==> src/rtl/pipe_hazard_ctrl_pkg.sv <==
// Shared processor defines for the pipeline hazard controller:
// FSM state encoding, memory timeout default and the control-output bundle.
package pipe_hazard_ctrl_pkg;

   typedef enum logic [1:0] {
      RUN      = 2'd0,
      MEM_WAIT = 2'd1,
      FAULT    = 2'd2
   } state_t;

   localparam int unsigned MEM_TIMEOUT_DEFAULT = 15;

   // Pipeline control outputs as a single bundle.
   typedef struct packed {
      logic pc_en;
      logic ifid_en;
      logic idex_en;
      logic exmem_en;
      logic ifid_flush;
      logic idex_bubble;
      logic memwb_bubble;
      logic fault;
   } ctrl_t;

   // Normal cycle: everything advances, nothing is squashed.
   localparam ctrl_t CTRL_NORMAL = '{
      pc_en: 1'b1, ifid_en: 1'b1, idex_en: 1'b1, exmem_en: 1'b1,
      ifid_flush: 1'b0, idex_bubble: 1'b0, memwb_bubble: 1'b0, fault: 1'b0
   };

   // Whole pipeline frozen behind MEM, with a bubble launched into WB.
   localparam ctrl_t CTRL_FROZEN = '{
      pc_en: 1'b0, ifid_en: 1'b0, idex_en: 1'b0, exmem_en: 1'b0,
      ifid_flush: 1'b0, idex_bubble: 1'b0, memwb_bubble: 1'b1, fault: 1'b0
   };

endpackage

==> src/rtl/pipe_hazard_ctrl_hazard_detect.sv <==
// Load-use hazard compare: the load in EX writes a register that the
// instruction in ID is about to read. Purely combinational.
module hazard_detect (
   input  logic       EX_MemRead,
   input  logic [4:0] EX_RegRd,
   input  logic [4:0] ID_RegRs1,
   input  logic [4:0] ID_RegRs2,
   input  logic       ID_UsesRs2,
   output logic       load_use
);

   logic rs1_match;
   logic rs2_match;

   assign rs1_match = (EX_RegRd == ID_RegRs1);
   assign rs2_match = ID_UsesRs2 && (EX_RegRd == ID_RegRs2);
   // x0 is hardwired to zero, so a load targeting it never creates a dependency.
   assign load_use  = EX_MemRead && (EX_RegRd != 5'd0) && (rs1_match || rs2_match);

endmodule

==> src/rtl/pipe_hazard_ctrl.sv <==
// Pipeline hazard controller: memory-stall FSM with timeout fault,
// branch flush, load-use stall and saturating performance counters.
module pipe_hazard_ctrl
   import pipe_hazard_ctrl_pkg::*;
#(
   parameter int unsigned CNT_W       = 32,
   parameter int unsigned MEM_TIMEOUT = MEM_TIMEOUT_DEFAULT
) (
   input  logic             clk,
   input  logic             rst,
   input  logic [4:0]       ID_RegRs1,
   input  logic [4:0]       ID_RegRs2,
   input  logic             ID_UsesRs2,
   input  logic             EX_MemRead,
   input  logic [4:0]       EX_RegRd,
   input  logic             EX_BranchTaken,
   input  logic             MEM_MemAccess,
   input  logic             dmem_ready,
   output logic             PC_en,
   output logic             IFID_en,
   output logic             IDEX_en,
   output logic             EXMEM_en,
   output logic             IFID_flush,
   output logic             IDEX_bubble,
   output logic             MEMWB_bubble,
   output logic             fault,
   output logic [CNT_W-1:0] stall_cnt,
   output logic [CNT_W-1:0] flush_cnt
);

   localparam int unsigned WAIT_W = (MEM_TIMEOUT < 1) ? 1 : $clog2(MEM_TIMEOUT + 1);
   localparam logic [WAIT_W-1:0] WAIT_LIMIT = WAIT_W'(MEM_TIMEOUT);

   state_t            state;
   state_t            next_state;
   logic [WAIT_W-1:0] wait_cnt;
   logic              mem_stall;
   logic              load_use;
   ctrl_t             ctrl;

   assign mem_stall = MEM_MemAccess && !dmem_ready;

   hazard_detect u_hazard_detect (
      .EX_MemRead (EX_MemRead),
      .EX_RegRd   (EX_RegRd),
      .ID_RegRs1  (ID_RegRs1),
      .ID_RegRs2  (ID_RegRs2),
      .ID_UsesRs2 (ID_UsesRs2),
      .load_use   (load_use)
   );

   // State register.
   always_ff @(posedge clk) begin
      if (rst) state <= RUN;
      else     state <= next_state;
   end

   // Next-state decode.
   always_comb begin
      next_state = state;
      case (state)
         RUN: begin
            if (mem_stall) next_state = MEM_WAIT;
         end
         MEM_WAIT: begin
            if (dmem_ready)               next_state = RUN;
            else if (wait_cnt == WAIT_LIMIT) next_state = FAULT;
         end
         FAULT:   next_state = FAULT;
         default: next_state = RUN;
      endcase
   end

   // Output decode; reset forces the RUN no-event decode regardless of state.
   always_comb begin
      ctrl = CTRL_NORMAL;
      if (!rst) begin
         case (state)
            RUN: begin
               if (mem_stall) begin
                  ctrl = CTRL_FROZEN;
               end else if (EX_BranchTaken) begin
                  ctrl.ifid_flush  = 1'b1;
                  ctrl.idex_bubble = 1'b1;
               end else if (load_use) begin
                  ctrl.pc_en       = 1'b0;
                  ctrl.ifid_en     = 1'b0;
                  ctrl.idex_bubble = 1'b1;
               end
            end
            MEM_WAIT: begin
               if (!dmem_ready) ctrl = CTRL_FROZEN;
            end
            FAULT: begin
               ctrl       = CTRL_FROZEN;
               ctrl.fault = 1'b1;
            end
            default: ctrl = CTRL_NORMAL;
         endcase
      end
   end

   assign PC_en        = ctrl.pc_en;
   assign IFID_en      = ctrl.ifid_en;
   assign IDEX_en      = ctrl.idex_en;
   assign EXMEM_en     = ctrl.exmem_en;
   assign IFID_flush   = ctrl.ifid_flush;
   assign IDEX_bubble  = ctrl.idex_bubble;
   assign MEMWB_bubble = ctrl.memwb_bubble;
   assign fault        = ctrl.fault;

   // Wait counter: held at zero in RUN so every MEM_WAIT entry starts fresh.
   always_ff @(posedge clk) begin
      if (rst || state == RUN) begin
         wait_cnt <= '0;
      end else if (state == MEM_WAIT && !dmem_ready && wait_cnt != WAIT_LIMIT) begin
         wait_cnt <= wait_cnt + WAIT_W'(1);
      end
   end

   // Saturating stall counter: frozen PC outside FAULT.
   always_ff @(posedge clk) begin
      if (rst) begin
         stall_cnt <= '0;
      end else if (!ctrl.pc_en && state != FAULT && stall_cnt != '1) begin
         stall_cnt <= stall_cnt + CNT_W'(1);
      end
   end

   // Saturating flush counter: one count per IF/ID flush cycle.
   always_ff @(posedge clk) begin
      if (rst) begin
         flush_cnt <= '0;
      end else if (ctrl.ifid_flush && flush_cnt != '1) begin
         flush_cnt <= flush_cnt + CNT_W'(1);
      end
   end

endmodule

==> config.mk <==
export PLATFORM = asap7
export DESIGN_NAME = pipe_hazard_ctrl
export DESIGN_NICKNAME = d
export VERILOG_FILES = /design/src/rtl/pipe_hazard_ctrl_pkg.sv /design/src/rtl/pipe_hazard_ctrl_hazard_detect.sv /design/src/rtl/pipe_hazard_ctrl.sv
export SDC_FILE = /design/constraint.sdc
export NUM_CORES = 1
export LEC_CHECK = 0
export ABC_AREA = 1
export ABC_CLOCK_PERIOD_IN_PS = 882
export BUFFER_PORTS_ARGS = -buffer_cell BUFx2_ASAP7_75t_R
export CORE_ASPECT_RATIO = 1.1
export CORE_UTILIZATION = 60
export CORNER = WC
export CTS_BUF_LIST = BUFx2_ASAP7_75t_R BUFx4_ASAP7_75t_R BUFx8_ASAP7_75t_R
export DETAILED_ROUTE_END_ITERATION = 8
export PLACE_DENSITY = 0.83
export SETUP_SLACK_MARGIN = 30.0
export SYNTH_ARGS = -nofsm -noshare
export SYNTH_HDL_FRONTEND = slang
export SYNTH_SLANG_ARGS = --single-unit
export TNS_END_PERCENT = 20
==> constraint.sdc <==
# times in ps, capacitances in fF
create_clock -name clk -period 882 [get_ports clk]
set_input_delay 264.6 -clock clk [delete_from_list [all_inputs] [get_ports clk]]
set_output_delay 264.6 -clock clk [all_outputs]
set_load 2 [all_outputs]
; Word level (Yosys, flattened, before mapping)
; Index checks and enable logic that the tools add are counted.
[op_classes]
muxes = 16
add_sub_neg = 3
eq_ne = 11
n_reduce_logical = 16
[ops]
columns = op, count
row1 = "32-bit by 1-bit adder with 32-bit output, second input constant", 2
row2 = "32-bit inequality test, second input constant", 2
row3 = 8-bit one-hot mux with 3 select lines, 1
row4 = 2-bit two-way mux, 9
row5 = 8-bit two-way mux, 2
row6 = 5-bit == test, 2
row7 = 1-bit logical AND, 9
row8 = 2-bit one-hot mux with 3 select lines, 1
row9 = 5-bit nonzero test, 1
row10 = "4-bit by 1-bit adder with 4-bit output, second input constant", 1
row11 = "4-bit == test, second input constant", 1
row12 = "2-bit inequality test, second input constant", 2
row13 = "4-bit inequality test, second input constant", 1
row14 = 1-bit two-way mux, 3
row15 = "3-bit inequality test, second input constant", 1
row16 = "2-bit by 1-bit == test with 1-bit output, second input constant", 1
row17 = "2-bit == test, second input constant", 1
row18 = 1-bit logical NOT, 2
row19 = 2-bit logical NOT, 1
row20 = 1-bit logical OR, 2
row21 = 2-bit AND reduction, 1
[word_totals]
output_inout_bits = 72
reg_bits = 70
input_bits = 22
wordCells = 50

; Longest topological paths before layout
; Gate-level depths: netlist of run 1.
[depth]
ltp_word = 12
ltp_mapped = 11
depth_no_buf = 10

; Modules after synthesis
; Synthesis of run 1 repeated with hierarchy kept, for this count alone.
[hier_totals]
hier_cells = 754
hier_area_um2 = 83.922
[modules_own_cells]
columns = module, seq_area_each_um2, area_per_inst_um2, instances, cells_each
row1 = pipe_hazard_ctrl, 20.412, 80.977, 1, 732
row2 = hazard_detect, 0.000, 2.945, 1, 22

; Worst setup path after synthesis of run 1
; Ideal clock, no wire load.
[synth_path]
kind = in2out
from = input dmem_ready
to = output PC_en
arrival_time_ps = 497.4
path_buffers = 1
path_stages = 6
required_time_ps = 617.4
slack_ps = 120.0
cell_sequence = INVx1 > AO21x1 > AND2x2 > AND2x2 > AOI21x1 > BUFx2
[synth_via]
elab_chain_cells = 5
word_cells_on_any_way = 6
cone_classes = mux: 4 / reduce/logical: 2
[synth_lines]
columns = item, line
row1 = from (decl), pipe_hazard_ctrl.sv:18  ; input logic dmem_ready,
row2 = 1-bit logical NOT, pipe_hazard_ctrl.sv:41  ; assign mem_stall = MEM_MemAccess && !dmem_ready;
row3 = 1-bit logical AND, pipe_hazard_ctrl.sv:41
row4 = 2-bit two-way mux, pipe_hazard_ctrl.sv:80  ; if (mem_stall) begin
row5 = 8-bit one-hot mux with 3 select lines *, pipe_hazard_ctrl.sv:78  ; case (state)
row6 = 8-bit two-way mux *, pipe_hazard_ctrl.sv:77  ; if (!rst) begin
row7 = to (decl), pipe_hazard_ctrl.sv:19  ; output logic PC_en,
; Mark *: on every way between the ends. The rest lies on a longest branch, timed or not.

; Final worst setup path of run 1
[layout_path]
from = input dmem_ready
to = output IFID_en
[layout_via]
elab_chain_cells = 5
word_cells_on_any_way = 6
cone_classes = mux: 4 / reduce/logical: 2
[layout_lines]
columns = item, line
row1 = 1-bit logical NOT, pipe_hazard_ctrl.sv:41
row2 = 1-bit logical AND, pipe_hazard_ctrl.sv:41
row3 = 2-bit two-way mux, pipe_hazard_ctrl.sv:80
row4 = 8-bit one-hot mux with 3 select lines *, pipe_hazard_ctrl.sv:78
row5 = 8-bit two-way mux *, pipe_hazard_ctrl.sv:77
row6 = to (decl), pipe_hazard_ctrl.sv:20  ; output logic IFID_en,
; Marked as above.

==> results.yml, run 1 <==
yosys:
  synth.avg_cell_area_um2: 0.118
  synth.top_cell.area_share_pct: 28.7
  synthXorXnorAreaFrac_pct: 8.34
  synth-compound-area-share_pct: 22.3
  syn_nets: 623
  synth-adder-area-share_pct: 0
  synth.lib_cells_used.distinct: 31
  top_cell_type_by_total_area_after_synthesis: "DFFHQNx1_ASAP7_75t_R"
  ys.warnings.count: 1
  synth_simple_gate_area_share_pct: 31.7
  synth.ff_latch_count: 70
  postSynthCellCount: 601
  synth_comb_area_leader: "simple AND/OR/NAND/NOR gates"
  asyncSetResetFlopFracSynth_pct: 0
  synth.area.top_cells: "DFFHQNx1_ASAP7_75t_R, AOI21x1_ASAP7_75t_R, NAND2x1_ASAP7_75t_R"
  ys.flop_type: "DFFHQNx1_ASAP7_75t_R"
  ys_seq_area_share_pct: 28.7
  cell_area_after_synthesis_um2: 71.2
clock_network:
  cts_setup_buffers: 0
  ctsRootBufferMaster: "BUFx4_ASAP7_75t_R"
  cts-buffers-inserted: 9
  clock_sink_count: 70
  clock_latency_ps: 91
  clk_path_buf_depth: 2
  cts.repair.resized: 0
  worst_setup_hold_path_clk_slew_ps: 35
  cts_max_level: 3
  cts_tree: "built"
  ctsHoldBuffers: 0
worst_setup_path:
  setup.reg_to_reg.worst_slack_ps: 203
  worst_setup_path_startpoint: "dmem_ready"
  critical_path_arrival_ps: 525
  worstPathBufferInverterCount: 3
  crit-reg2reg-capture: "stall_cnt[10]"
  critPathMaxStageDelay_ps: 51
  crit_chain: "BUFx2 > INVx1 > AO21x1 > AND2x2 > AND2x2 > AOI21x1 > BUFx2"
  critical_path.slowest_cell: "BUFx2_ASAP7_75t_R"
  critical_path.endpoint_type: "output pin"
  crit_path_start_kind: "input port"
  critPathTopFamily: "buffers and inverters"
  timing.critical_path.fanout_max: 6
  critical_path_required_ps: 617
  timing.setup.critical_path_class: "input port to output pin"
  critical_path.reg2reg.startpoint: "stall_cnt[0]"
  cell_depth_of_the_worst_flop_to_flop_path: 9
sta:
  finalMaxSlewViolations: 0
  setup_viol: 0
  tightest_slew_ps: 252
  rsz_0062_raised_after_global_routing: "false"
  maxSlewHeadroom_pct: 21.3
  report.final.hold_viol_count: 0
  totalNegativeSetupSlack_ps: 0
  achievable-frequency_mhz: 1270
  fin_skew_ps: 6.50
  min_period_over_period_pct: 89.5
  min_period_ps: 789
global_route:
  pin_count_of_the_biggest_net_entering_global_routing: 48
  grtUsageTotal_pct: 9.73
  grt_first_pass_wirelength_um: 2160
  grt_pass1_vias: 5030
  globalRouteOverflowTotal: 0
die:
  dieHeight_um: 13.4
  core_area_um2: 117
  initial_core_utilization_pct: 60.9
  die_width_um: 12.4
  die_footprint_um2: 166
  num_io_pins: 94
  row_count: 42
drt:
  drc_errors: 0
  detail_route.first_pass.iterations: 2
  vias: 5107
  drt_iter0_drc: 67
  per_cell_routed_wire_length_um: 1.67
  postRouteAntennaNets: 0
  routed_via_density: 6.56
  overall_routed_net_length_um: 1300
cells_and_area:
  stdcell_area_um2: 80.8
  fillerInstances: 686
  final_nets: 712
  post_route_cells_drive_above_1_share_pct: 29.7
  flow.area_growth_from_synthesis_pct: 13.5
  diodes: 0
flow_run:
  drv_cap: 0
power_and_ir_drop:
  ir_worst_vdd_mv: 1.22
  total_power_mw: 0.171
  pwr_density_cell_mw_per_mm2: 2120
  power.leakage_nw: 1030
placement:
  placed_cell_area_um2: 79.3
  place.detailed.hpwl_um: 1020
  routabilityCongestion: 0.532
  port_buffer_cells: 93
hold_path:
  hold_start: "flush_cnt[27]"
  worst_hold_path.num_cells: 1
  worst_hold_path.endpoint: "flush_cnt[27]"
  worstHoldPathType: "flip-flop to flip-flop"
status:
  run_status: "finished clean"
[placed cells by master, fill, tap and decap left out, types with 7 or more instances in the layout]
master and n:
AND2x2_ASAP7_75t_R 25, AND3x1_ASAP7_75t_R 28, AO21x1_ASAP7_75t_R 7, AOI21x1_ASAP7_75t_R 69, BUFx2_ASAP7_75t_R 96, BUFx4_ASAP7_75t_R 9, DFFHQNx1_ASAP7_75t_R 70, INVx1_ASAP7_75t_R 89
INVx2_ASAP7_75t_R 12, NAND2x1_ASAP7_75t_R 86, NAND3x1_ASAP7_75t_R 12, NOR2x1_ASAP7_75t_R 64, OAI21x1_ASAP7_75t_R 46, XOR2x2_ASAP7_75t_R 36
[worst max path at each step]
stage / to / slack (ps) / cells after the start
floorplan: PC_en / 120 / 6
detailed placement: IFID_en / 91 / 7
finish: IFID_en / 93 / 7
global placement: IFID_en / 95 / 7
CTS: IFID_en / 91 / 7
global route: IFID_en / 80 / 7
[cells in the mapped netlist (2+ instances only)]
| cell | instances |
|---|---|
| AND3x1_ASAP7_75t_R | 28 |
| NAND3x1_ASAP7_75t_R | 12 |
| OR2x2_ASAP7_75t_R | 2 |
| OR4x1_ASAP7_75t_R | 2 |
| NOR2x1_ASAP7_75t_R | 64 |
| INVx2_ASAP7_75t_R | 9 |
| OA21x2_ASAP7_75t_R | 6 |
| NOR3x1_ASAP7_75t_R | 4 |
| INVx1_ASAP7_75t_R | 90 |
| BUFx3_ASAP7_75t_R | 6 |
| OAI22x1_ASAP7_75t_R | 2 |
| OA211x2_ASAP7_75t_R | 2 |
| NAND3x2_ASAP7_75t_R | 2 |
| OR3x1_ASAP7_75t_R | 2 |
| DFFHQNx1_ASAP7_75t_R | 70 |
| XOR2x2_ASAP7_75t_R | 36 |
| OAI21x1_ASAP7_75t_R | 46 |
| AOI21x1_ASAP7_75t_R | 69 |
| BUFx2_ASAP7_75t_R | 14 |
| NOR2x2_ASAP7_75t_R | 3 |
| AOI211x1_ASAP7_75t_R | 3 |
| AO21x1_ASAP7_75t_R | 7 |
| BUFx6f_ASAP7_75t_R | 2 |
| AND2x2_ASAP7_75t_R | 25 |
| AND4x1_ASAP7_75t_R | 4 |
| NAND2x1_ASAP7_75t_R | 86 |
[layout make-up]
class / instances / area, um2 / area share, %
repair buffers: 100 / 7.51 / 9.30
clock buffers: 11 / 1.17 / 1.44
inverters: 100 / 4.55 / 5.63
clock inverters: 4 / 0.277 / 0.343
multi-input cells: 409 / 44.4 / 55.0
well taps: 84 / 2.45 / 3.03
flip-flops and latches: 70 / 20.4 / 25.3
[layer usage]
metal	vias to the layer above	routed length [um]	GRT usage [%]	part of all wire (%)
M7	-	0	0	0
M6	0	0	0	0
M5	0	47	3.22	3.6
M4	61	102	2.77	7.9
M3	237	675	21.1	52
M2	2745	469	20.1	36
M1	2064	-	-	-
[state kept, by name, indices dropped and copies added, names as in the netlist]
register / cells
flush_cnt: 32
stall_cnt: 32
state: 2
wait_cnt: 4
[report_power, final]
group / switching, mW / internal [mW] / total (mW)
logic: 0.0294 / 0.0149 / 0.0451
registers: 0.00319 / 0.0773 / 0.0807
clock network: 0.0261 / 0.0195 / 0.0456
[kinds of logic after synthesis]
kind of cell	count (synthesis)
AO/OA/AOI/OAI	136
XOR/XNOR	37
buffers and inverters	122
flip-flops	70
AND/OR/NAND/NOR	236
[stage by stage]
step | utilization, % | setup WS, ps | instances | hold slack (ps)
floorplan | - | 120 | 601 | 75.4
global placement | 67.8 | 95.2 | 763 | 77.3
detailed placement | 67.8 | 90.6 | 763 | 77.9
CTS | 69.0 | 90.8 | 778 | 79.7
global route | 69.0 | 80.4 | 778 | 81.5
finish | 69.0 | 92.7 | 778 | 79.7
Note: power is estimated with default switching activity, not from simulation.
==> inputs of run 2 (changes only) <==
PLACE_DENSITY = 0.82   (was 0.83)
SYNTH_HIERARCHICAL = 1   (was unset)
SYNTH_MINIMUM_KEEP_SIZE = 0   (was unset)
==> run 2 against run 1 <==
Compared with the run above:
- total power decreased by 13%
- core utilization decreased by 0.94 points
- count of clock-buffer cells in the layout increased by 4
- setup slack got worse by 14 ps
- cell area increased by 15%
- flip-flop and latch count unchanged
- final cell count increased by 19%
==> results.yml, run 2 <==
cells_and_area:
  most-common-layout-cells: "NAND2x1_ASAP7_75t_R, NOR2x1_ASAP7_75t_R, BUFx2_ASAP7_75t_R"
  layout_commonest_cell: "NAND2x1_ASAP7_75t_R"
  fillerInstances: 786
  final_core_utilization_pct: 68.1
  reg.largest.list: "flush_cnt x32, stall_cnt x32, wait_cnt x4"
  post_route_cells_drive_above_1_share_pct: 22.1
  final_nets: 857
  diodes: 0
  flow.area_growth_from_synthesis_pct: 10.8
global_route:
  grt_pass1_vias: 5996
  grt_first_pass_wirelength_um: 2670
  gr-max-usage-layer: "M3"
  globalRouteOverflowTotal: 0
  groute.layer.m2.usage_pct: 20.6
  grtUsageTotal_pct: 10.7
  grt_use_m3_pct: 23.9
  pin_count_of_the_biggest_net_entering_global_routing: 48
  gr-usage-m4_pct: 2.65
sta:
  min_period_over_period_pct: 91.1
  fin_skew_ps: 5.14
  rsz_0062_raised_after_global_routing: "false"
  tightest_slew_ps: 247
  setup_viol: 0
  maxSlewHeadroom_pct: 22.7
  achievable-frequency_mhz: 1250
  hold-worst-slack_ps: 78.9
  totalNegativeSetupSlack_ps: 0
  finalMaxSlewViolations: 0
  min_period_ps: 803
  report.final.hold_viol_count: 0
power_and_ir_drop:
  combinationalPowerShare_pct: 14.1
  share_seq_of_total_power_pct: 50.6
  pwr_density_cell_mw_per_mm2: 1610
  power.leakage_nw: 1100
  internal_power_mw: 0.109
  p_switching_mw: 0.0392
  clkPwrFrac_pct: 35.3
  ir_worst_vdd_mv: 0.875
  power.share.switching_pct: 26.3
drt:
  routed_via_density: 6.53
  vias: 6066
  per_cell_routed_wire_length_um: 1.76
  overall_routed_net_length_um: 1640
  m4RoutedLength_um: 127
  drt_iter0_drc: 85
  postRouteAntennaNets: 0
  drc_errors: 0
  detail_route.first_pass.iterations: 4
  detailroute.wirelength.m3_um: 872
  routedLengthm2_um: 555
placement:
  port_buffer_cells: 93
  place.detailed.hpwl_um: 1310
  routabilityCongestion: 0.544
yosys:
  synth_simple_gate_area_share_pct: 44.0
  synth.avg_cell_area_um2: 0.111
  synthXorXnorAreaFrac_pct: 6.08
  synth.area.top_cells: "DFFHQNx1_ASAP7_75t_R, NAND2x1_ASAP7_75t_R, NOR2x1_ASAP7_75t_R"
  top_cell_type_by_total_area_after_synthesis: "DFFHQNx1_ASAP7_75t_R"
  syn_nets: 776
  synth_comb_area_leader: "simple AND/OR/NAND/NOR gates"
  synth.lib_cells_used.distinct: 26
  cell_area_after_synthesis_um2: 83.9
  synth.most_common_cell: "NAND2x1_ASAP7_75t_R"
  top_cells_by_count_synth: "NAND2x1_ASAP7_75t_R, NOR2x1_ASAP7_75t_R, INVx1_ASAP7_75t_R"
  ys_seq_area_share_pct: 24.3
  postSynthCellCount: 754
  synth.ff_latch_count: 70
  ys.warnings.count: 33
  ys.flop_type: "DFFHQNx1_ASAP7_75t_R"
  synth.top_cell.area_share_pct: 24.3
  synth-compound-area-share_pct: 17.5
  asyncSetResetFlopFracSynth_pct: 0
  synth-adder-area-share_pct: 0
clock_network:
  cts_max_level: 3
  clock_latency_ps: 92
  ctsHoldBuffers: 0
  cts.repair.resized: 0
  clock_sink_count: 70
  cts_setup_buffers: 0
  cts-buffers-inserted: 9
  cts_tree: "built"
  clk_path_buf_depth: 2
  ctsRootBufferMaster: "BUFx4_ASAP7_75t_R"
  worst_setup_hold_path_clk_slew_ps: 32
worst_setup_path:
  critPathMaxStageDelay_ps: 41
  crit_path_start_kind: "input port"
  timing.setup.critical_path_class: "input port to output pin"
  critical_path.endpoint_type: "output pin"
  critical_path.slowest_cell: "BUFx2_ASAP7_75t_R"
  critical_path_arrival_ps: 539
  crit_chain: "BUFx2 > XOR2x1 > NOR2x1 > NAND3x1 > AOI21x1 > NAND2x1 > NAND3x1 > NAND2x1 > BUFx2"
  critical_path_required_ps: 617
  timing.critical_path.fanout_max: 3
die:
  initial_core_utilization_pct: 61.5
  dieHeight_um: 14.4
  num_io_pins: 94
  die_footprint_um2: 191
  core_area_um2: 136
  die_width_um: 13.3
  row_count: 45
hold_path:
  worstHoldPathType: "flip-flop to flip-flop"
flow_run:
  drv_cap: 0
status:
  run_status: "finished clean"
run 2: changes by cell type after synthesis, sizes merged, moves of 8 or more:
cell / delta
OAI21: -10
NAND2: +83
AND3: -21
AND2: +8
NOR2: +100
AOI21: +9
run 2: power by group through the flow:
stage,clock network [mW],registers [mW],logic [mW]
after floorplan,0,0.0782,0.0182
after global placement,0,0.0784,0.0207
after detailed placement,0,0.0784,0.0211
after CTS,0.0534,0.0755,0.0211
after global routing,0.0558,0.0755,0.0220
final,0.0528,0.0755,0.0210
run 2: worst max-delay path, delay by kind of cell:
family / cells / cell delay [ps]
and+or+nand+nor: 5 / 136
xor gates and xnor gates: 1 / 38
AOI/OAI and AO/OA: 1 / 26
buffers and inverters: 2 / 72
run 2: final cells by class:
cell class	count	area [um2]	area share (%)
sequential	70	20.4	22.0
timing repair buffer	98	7.20	7.75
tap	90	2.62	2.82
multi-input combinational	561	56.7	61.0
clock buffer	15	1.76	1.90
inverter	95	4.21	4.53
run 2: stage by stage:
stage	instance area [um2]	power, mW	std cells	setup slack, ps
after detailed placement	91.2	0.0995	914	80.9
after global routing	92.9	0.153	929	63.5
after CTS	92.9	0.150	929	79.2
after global placement	91.2	0.0991	914	88.7
after floorplan	83.9	0.0964	754	123
final	92.9	0.149	929	78.9
run 2: kinds of logic after synthesis:
group | Yosys count
flops | 70
xor+xnor | 31
simple gates | 403
compound gates | 127
buf+inv | 123
run 2: final timing paths:
path | from | end | slack (ps) | cells after the start
max reg2reg | stall_cnt[0] | stall_cnt[23] | 255 | 8
max | EX_RegRd[3] | IFID_en | 79 | 9
min | wait_cnt[3] | wait_cnt[3] | 79 | 1
min reg2reg | wait_cnt[3] | wait_cnt[3] | 79 | 1
run 2: metal layers:
| metal | vias up | share of wire [%] |
|---|---|---|
| M6 | 0 | 0 |
| M5 | 0 | 5.0 |
| M4 | 73 | 7.8 |
| M1 | 2457 | - |
| M3 | 292 | 53 |
| M2 | 3244 | 34 |
| M7 | - | 0 |
==> inputs of run 3 (changes only) <==
CORE_UTILIZATION = 63   (was 60)
PLACE_DENSITY = 0.86   (was 0.82)
SLEW_MARGIN = 20   (was unset)
==> run 3 against run 2 <==
Compared with the run above:
- critical endpoint is now PC_en
- setup slack better by 1.6 ps
- die area is 4.1% lower
- wire length is 1.2% lower
==> results.yml, run 3 (synthesized netlist as in run 2, its figures left out) <==
drt:
  per_cell_routed_wire_length_um: 1.74
  detail_route.first_pass.iterations: 3
  vias: 5945
  drt_iter0_drc: 73
  routed_via_density: 6.40
  drc_errors: 0
  overall_routed_net_length_um: 1620
  postRouteAntennaNets: 0
power_and_ir_drop:
  p_switching_mw: 0.0408
  internal_power_mw: 0.104
  combinationalPowerShare_pct: 14.4
  ir_worst_vdd_mv: 0.927
  clkPwrFrac_pct: 33.9
  share_seq_of_total_power_pct: 51.7
  power.share.switching_pct: 27.9
  power.leakage_nw: 1100
  pwr_density_cell_mw_per_mm2: 1570
sta:
  finalMaxSlewViolations: 0
  maxSlewHeadroom_pct: 26.1
  rsz_0062_raised_after_global_routing: "false"
  achievable-frequency_mhz: 1250
  min_period_over_period_pct: 90.9
  totalNegativeSetupSlack_ps: 0
  min_period_ps: 802
  report.final.hold_viol_count: 0
  fin_skew_ps: 7.10
  tightest_slew_ps: 236
  setup_viol: 0
worst_setup_path:
  critPathMaxStageDelay_ps: 41
  critical_path.endpoint_type: "output pin"
  crit_path_start_kind: "input port"
  critical_path_required_ps: 617
  timing.critical_path.fanout_max: 3
  critical_path_arrival_ps: 537
  crit_chain: "BUFx2 > XOR2x1 > NOR2x1 > NAND3x1 > AOI21x1 > NAND2x1 > NAND3x1 > NAND2x1 > BUFx2"
  cell_depth_of_the_worst_flop_to_flop_path: 8
  critical_path.slowest_cell: "BUFx2_ASAP7_75t_R"
  timing.setup.critical_path_class: "input port to output pin"
die:
  initial_core_utilization_pct: 64.4
  num_io_pins: 94
  die_footprint_um2: 183
  row_count: 44
  dieHeight_um: 14.1
  die_width_um: 13.0
  core_area_um2: 130
global_route:
  globalRouteOverflowTotal: 0
  grt_first_pass_wirelength_um: 2630
  grtUsageTotal_pct: 11.1
  grt_pass1_vias: 5939
  pin_count_of_the_biggest_net_entering_global_routing: 48
status:
  run_status: "finished clean"
placement:
  routabilityCongestion: 0.544
  port_buffer_cells: 93
  place.detailed.hpwl_um: 1300
cells_and_area:
  layout_commonest_cell: "NAND2x1_ASAP7_75t_R"
  flow.area_growth_from_synthesis_pct: 10.6
  fillerInstances: 720
  most-common-layout-cells: "NAND2x1_ASAP7_75t_R, NOR2x1_ASAP7_75t_R, BUFx2_ASAP7_75t_R"
  layout.area.seq_um2: 20.4
  diodes: 0
  final_core_utilization_pct: 71.3
  post_route_cells_drive_above_1_share_pct: 22.2
  multi_input_area_um2: 56.7
  reg.largest.list: "flush_cnt x32, stall_cnt x32, wait_cnt x4"
  final_nets: 858
hold_path:
  worst_hold_path.num_cells: 1
  worstHoldPathType: "flip-flop to flip-flop"
clock_network:
  ctsHoldBuffers: 0
  clk_path_buf_depth: 2
  cts_max_level: 3
  cts_tree: "built"
  cts_setup_buffers: 0
  cts.repair.resized: 0
  ctsRootBufferMaster: "BUFx4_ASAP7_75t_R"
  worst_setup_hold_path_clk_slew_ps: 33
  cts-buffers-inserted: 9
  clock_latency_ps: 93
  clock_sink_count: 70
flow_run:
  drv_cap: 0
==> run 3: final timing paths <==
path / start / end / slack (ps)
setup / recovery: EX_RegRd[3] / PC_en / 80
hold / removal: wait_cnt[3] / wait_cnt[3] / 82
setup reg to reg: stall_cnt[0] / stall_cnt[24] / 299
hold reg to reg: wait_cnt[3] / wait_cnt[3] / 82
==> run 3: cell type report <==
cell class	count	share of cell area, %
clock buffer	13	1.52
tap	88	2.76
timing repair buffer	99	7.84
multi-input combinational	561	61.1
inverter	95	4.54
clock inverter	3	0.236
sequential	70	22.0
==> run 3: critical path, delay by kind of cell <==
| kind | cells | cell delay (ps) |
|---|---|---|
| xor+xnor | 1 | 37 |
| simple gates | 5 | 137 |
| compound gates | 1 | 25 |
| buf+inv | 2 | 72 |
==> run 3: per-layer routing <==
| metal | GRT usage (%) | share of wire (%) | vias up | wire [um] |
|---|---|---|---|---|
| M5 | 3.84 | 4.5 | 0 | 72 |
| M1 | - | - | 2461 | - |
| M2 | 22.0 | 33 | 3156 | 541 |
| M4 | 2.85 | 8.3 | 76 | 134 |
| M3 | 24.7 | 54 | 252 | 868 |
| M7 | 0 | 0 | - | 0 |
| M6 | 0 | 0 | 0 | 0 |
==> run 3: power groups by stage <==
stage	clock (mW)	sequential, mW	combinational, mW
floorplan	0	0.0782	0.0182
global placement	0	0.0784	0.0208
detailed placement	0	0.0785	0.0211
CTS	0.0500	0.0755	0.0211
global route	0.0526	0.0754	0.0219
finish	0.0495	0.0755	0.0210
==> run 3: metrics by stage <==
step	instance area, um2	hold slack [ps]	std cells	worst slack [ps]	power, mW
2_1_floorplan	83.9	75.9	754	123	0.0964
3_3_place_gp	91.2	77.5	913	89.4	0.0992
3_5_place_dp	91.2	83.5	913	81.5	0.0995
4_1_cts	92.8	83.7	929	79.7	0.147
5_1_grt	92.8	85.6	929	68.2	0.150
6_report	92.8	82.1	929	80.5	0.146
